<file path="src/rtl/register_file.sv">
// register_file: DEPTH x WIDTH register file with two combinational read
// ports and one synchronous write port. Entry 0 is hardwired to zero and
// addresses at or beyond DEPTH read as zero and ignore writes.
module register_file #(
  parameter int unsigned WIDTH = 32,
  parameter int unsigned DEPTH = 32,
  localparam int unsigned AW = $clog2(DEPTH)
) (
  input  logic             Clk,
  input  logic             Rst,
  input  logic [AW-1:0]    A1,
  input  logic [AW-1:0]    A2,
  input  logic [AW-1:0]    A3,
  input  logic             WE3,
  input  logic [WIDTH-1:0] WD3,
  output logic [WIDTH-1:0] RD1,
  output logic [WIDTH-1:0] RD2
);

  // Entry 0 is never stored; reads of it fall through to the zero default.
  logic [WIDTH-1:0] mem [1:DEPTH-1];

  // One flop row per entry; exact address decode makes A3=0 and A3>=DEPTH
  // match no row, so those writes drop without extra range logic.
  for (genvar g = 1; g < DEPTH; g++) begin : g_entry
    always_ff @(posedge Clk or posedge Rst) begin
      if (Rst) begin
        mem[g] <= '0;
      end else if (WE3 && (A3 == AW'(g))) begin
        mem[g] <= WD3;
      end
    end
  end

  // Read muxes: zero unless the address decodes to a stored entry.
  always_comb begin
    RD1 = '0;
    RD2 = '0;
    for (int i = 1; i < DEPTH; i++) begin
      if (A1 == AW'(i)) RD1 = mem[i];
      if (A2 == AW'(i)) RD2 = mem[i];
    end
  end

endmodule

</file>
<file path="config.mk">
export PLATFORM = asap7
export DESIGN_NAME = register_file
export DESIGN_NICKNAME = d
export VERILOG_FILES = /design/src/rtl/register_file.sv
export SDC_FILE = /design/constraint.sdc
export NUM_CORES = 2
export LEC_CHECK = 0
export ABC_AREA = 1
export BUFFER_PORTS_ARGS = -buffer_cell BUFx2_ASAP7_75t_R
export CAP_MARGIN = 10
export CORE_MARGIN = 1
export CORE_UTILIZATION = 44
export CORNER = TC
export CTS_CLUSTER_DIAMETER = 15
export CTS_CLUSTER_SIZE = 40
export DETAILED_ROUTE_END_ITERATION = 10
export GPL_ROUTABILITY_DRIVEN = 0
export SETUP_SLACK_MARGIN = 50.0
export SLEW_MARGIN = 25
export SYNTH_ARGS = -nofsm -noshare
export SYNTH_HDL_FRONTEND = slang
export SYNTH_SLANG_ARGS = --single-unit
</file>
<file path="constraint.sdc">
# times in ps, capacitances in fF
create_clock -name Clk -period 7700 [get_ports Clk]
set_input_delay 770 -clock Clk [delete_from_list [all_inputs] [get_ports Clk]]
set_output_delay 770 -clock Clk [all_outputs]
set_load 1 [all_outputs]
</file>
==> summary.md <==
| Metric | Value |
|---|---|
| Crit. End Element | `output pin` |
| Mapped Avg Cell Area | `0.134 um^2` |
| Synthesized cell area | `954 um^2` |
| WS Path Type | `input pin to output pin` |
| CTS Buf Count | `35` |
| Post-route minimum period | `2226 ps` |
| Root Buffer | `BUFx16f` |
| Die area | `0.00236 mm^2` |
| Peak supply drop | `0.287 mV` |
| M3 wire length | `12,100 um` |
| Pre-antenna DRT Iters | `6` |
| DRC errors left | `0` |
| Multi-input logic area | `509 um^2` |
| GRT overflow | `0` |
| Vias/cell | `7.73` |
| Post-synthesis cell type count | `36` |
| Asr flop ratio synth | `100%` |
| Largest regs | `mem x992` |
| Post-DP HPWL | `16,400 um` |
| Cell count after synthesis | `7,117` |
| Port Buffers | `113` |
| Final wirelength | `23,200 um` |
| Die width | `48.6 um` |
| Num ports | `114` |
| Overall global routing resource usage | `11.5%` |
| # diodes | `0` |
| TritonCTS Sinks | `992` |
| Max Cap Viol | `0` |
| Post-CTS sizing | `0` |
| Hold Buf Count CTS | `0` |
| M4 routed WL | `1780 um` |
| CP required | `6930 ps` |
| Core area | `0.00216 mm^2` |
| Min-delay worst type | `register to register` |
| Largest net degree at the start of global routing | `108` |
| Fillers | `11,120` |
| RSZ-0062 raised after global routing | `no` |
| FMAX | `449 MHz` |
| FF+latch area | `376 um^2` |
| Antenna Nets Post-Route | `0` |
| First-pass GRT wire length | `34,200 um` |
| Worst-path clk slew | `32 ps` |
| Worst-skew pair later-pin latency | `92 ps` |
| Critical path data arrival time | `1456 ps` |
| M2 Wirelength | `8880 um` |
| Htree depth | `2` |
| Ys flop type | `DFFASRHQNx1` |
| CTS tree | `done` |
| Initial Util | `44.2%` |
| Place WS | `5478 ps` |
| Status | `completed` |
| Slew margin rel. | `17.5%` |
| Max FFs per register | `992` |
| Most common cell in the netlist | `NOR2x1` |
| Synth area leaders | `DFFASRHQNx1, NOR2x1, NAND2x1, AO21x1, NAND3x1` |
| Most frequent cells after synthesis | `NOR2x1, NAND2x1, DFFASRHQNx1` |
| Area leader, netlist | `DFFASRHQNx1` |
| Setup Viol. Count Final | `0` |
| Max Buffers Root-to-Sink | `3` |
| Worst R2R Setup Slack | `7555 ps` |
| FF+latch count, synth | `992` |
| Worst Tran Pin Value | `264 ps` |
| Top cell type's share of synthesized area | `39.4%` |
| Fin crit share | `28.9%` |
| Final net count | `7,900` |
| Leak pwr | `711 nW` |
| CP Max Fanout | `34` |
| Min setup slack post-route | `5474 ps` |
| Final TNS setup | `0 ps` |
| DR vias | `64,200` |
| Avg WL per Cell | `2.80 um` |
| Power per cell area | `405 mW/mm^2` |
| Post-CTS setup buffers | `0` |
| Drt first-iter violations | `1,245` |
| CP Launch Type | `input pin` |
| Seq/Total Area, Yosys | `39.4%` |
| Share of cells above drive strength 1 | `12.7%` |
| Area Overhead vs Synth | `6.30%` |
| Vias in the first global route | `56,348` |
| Hold Fails Final Rpt | `0` |
| Yosys warning total | `1` |
| Final Max Slew Viols | `0` |
| Largest register by flop count | `mem` |
| Die Height | `48.6 um` |
| Skew final | `0 ps` |
| Cell Rows | `172` |
## kinds of logic (layout without fill, tap and decap cells)
kind of cell	Yosys count	count (layout)	synth area share, %
simple gates	3281	3281	35.3
buf+inv	1147	908	7.18
other cells	1	992	0.00459
flops	992	992	39.4
compound gates	1696	1696	18.1
## power breakdown
part / switching [W] / internal (W) / total (W)
clock: 0.0000536 / 0.0000497 / 0.000103
combinational: 0.0000620 / 0.0000471 / 0.000110
sequential: 0.0000257 / 0.000172 / 0.000198
total: 0.000141 / 0.000269 / 0.000411
## worst max-delay path, cell delays in order
cell and delay, ps:
BUFx2 69, BUFx3 81, NOR3x2 111, BUFx3 82, NAND2x1 39, AOI21x1 19
AOI21x1 17, OAI21x1 14, NAND3x1 21, NOR3x1 21, NAND3x1 22, NOR3x1 19
NAND3x1 22, NOR3x1 20, NAND3x1 22, OAI21x1 15, NAND2x1 14, BUFx2 21
## metal layers
layer | vias to the layer above | track usage (%) | share of wire, %
M1 | 23261 | - | -
M2 | 37436 | 27.8 | 38
M3 | 3288 | 25.2 | 52
M4 | 215 | 1.39 | 7.7
M5 | 0 | 1.53 | 1.8
M6 | 0 | 0 | 0
M7 | - | 0 | 0
## through the flow
step                      hold slack (ps)  cells  area [um^2]  total power [W]  utilization (%)
after global placement               71.1   8224          988         0.000309             45.8
after CTS                            71.6   8286         1010         0.000412             46.7
final                                70.7   8300         1010         0.000411             46.9
after global routing                 72.7   8300         1010         0.000423             46.9
after detailed placement             71.6   8230          989         0.000310             45.8
after floorplan                      69.0   8108          997         0.000302                -
## final timing paths
check,end,from,cells after the start
worst max-delay path,RD2[5],A2[4],18
worst min-delay path,mem[391],mem[391],2
worst max register to register,mem[855],mem[855],2
worst min register to register,mem[391],mem[391],2
max in group asynchronous,mem[728],Rst,7
min in group asynchronous,mem[99],Rst,2
## layout by cell type (no fill, tap or decap), types with 6 or more instances in the layout
cell / instances
AOI21x1: 192
NAND3x1: 321
AOI221x1: 30
TIEHIx1: 992
BUFx2: 114
OA21x2: 503
INVx1: 588
OAI22x1: 6
NAND2x1: 1121
BUFx24: 38
NAND2x2: 20
OA22x2: 26
AND2x2: 86
OR3x1: 8
OAI21x1: 128
AO21x1: 753
AO32x1: 16
BUFx6f: 39
BUFx16f: 9
AOI22x1: 8
AND3x1: 46
BUFx3: 88
DFFASRHQNx1: 992
NOR3x1: 320
OA211x2: 34
NOR2x1: 1342
## layout make-up
| cell class | count | area share [%] |
|---|---|---|
| clock inverter | 15 | 0.339 |
| multi-input combinational | 4977 | 50.2 |
| tap | 431 | 1.24 |
| timing repair buffer | 254 | 2.61 |
| tie | 992 | 4.28 |
| inverter | 598 | 2.60 |
| sequential | 992 | 37.1 |
| clock buffer | 41 | 1.60 |
(Power assumes the default switching activity.)
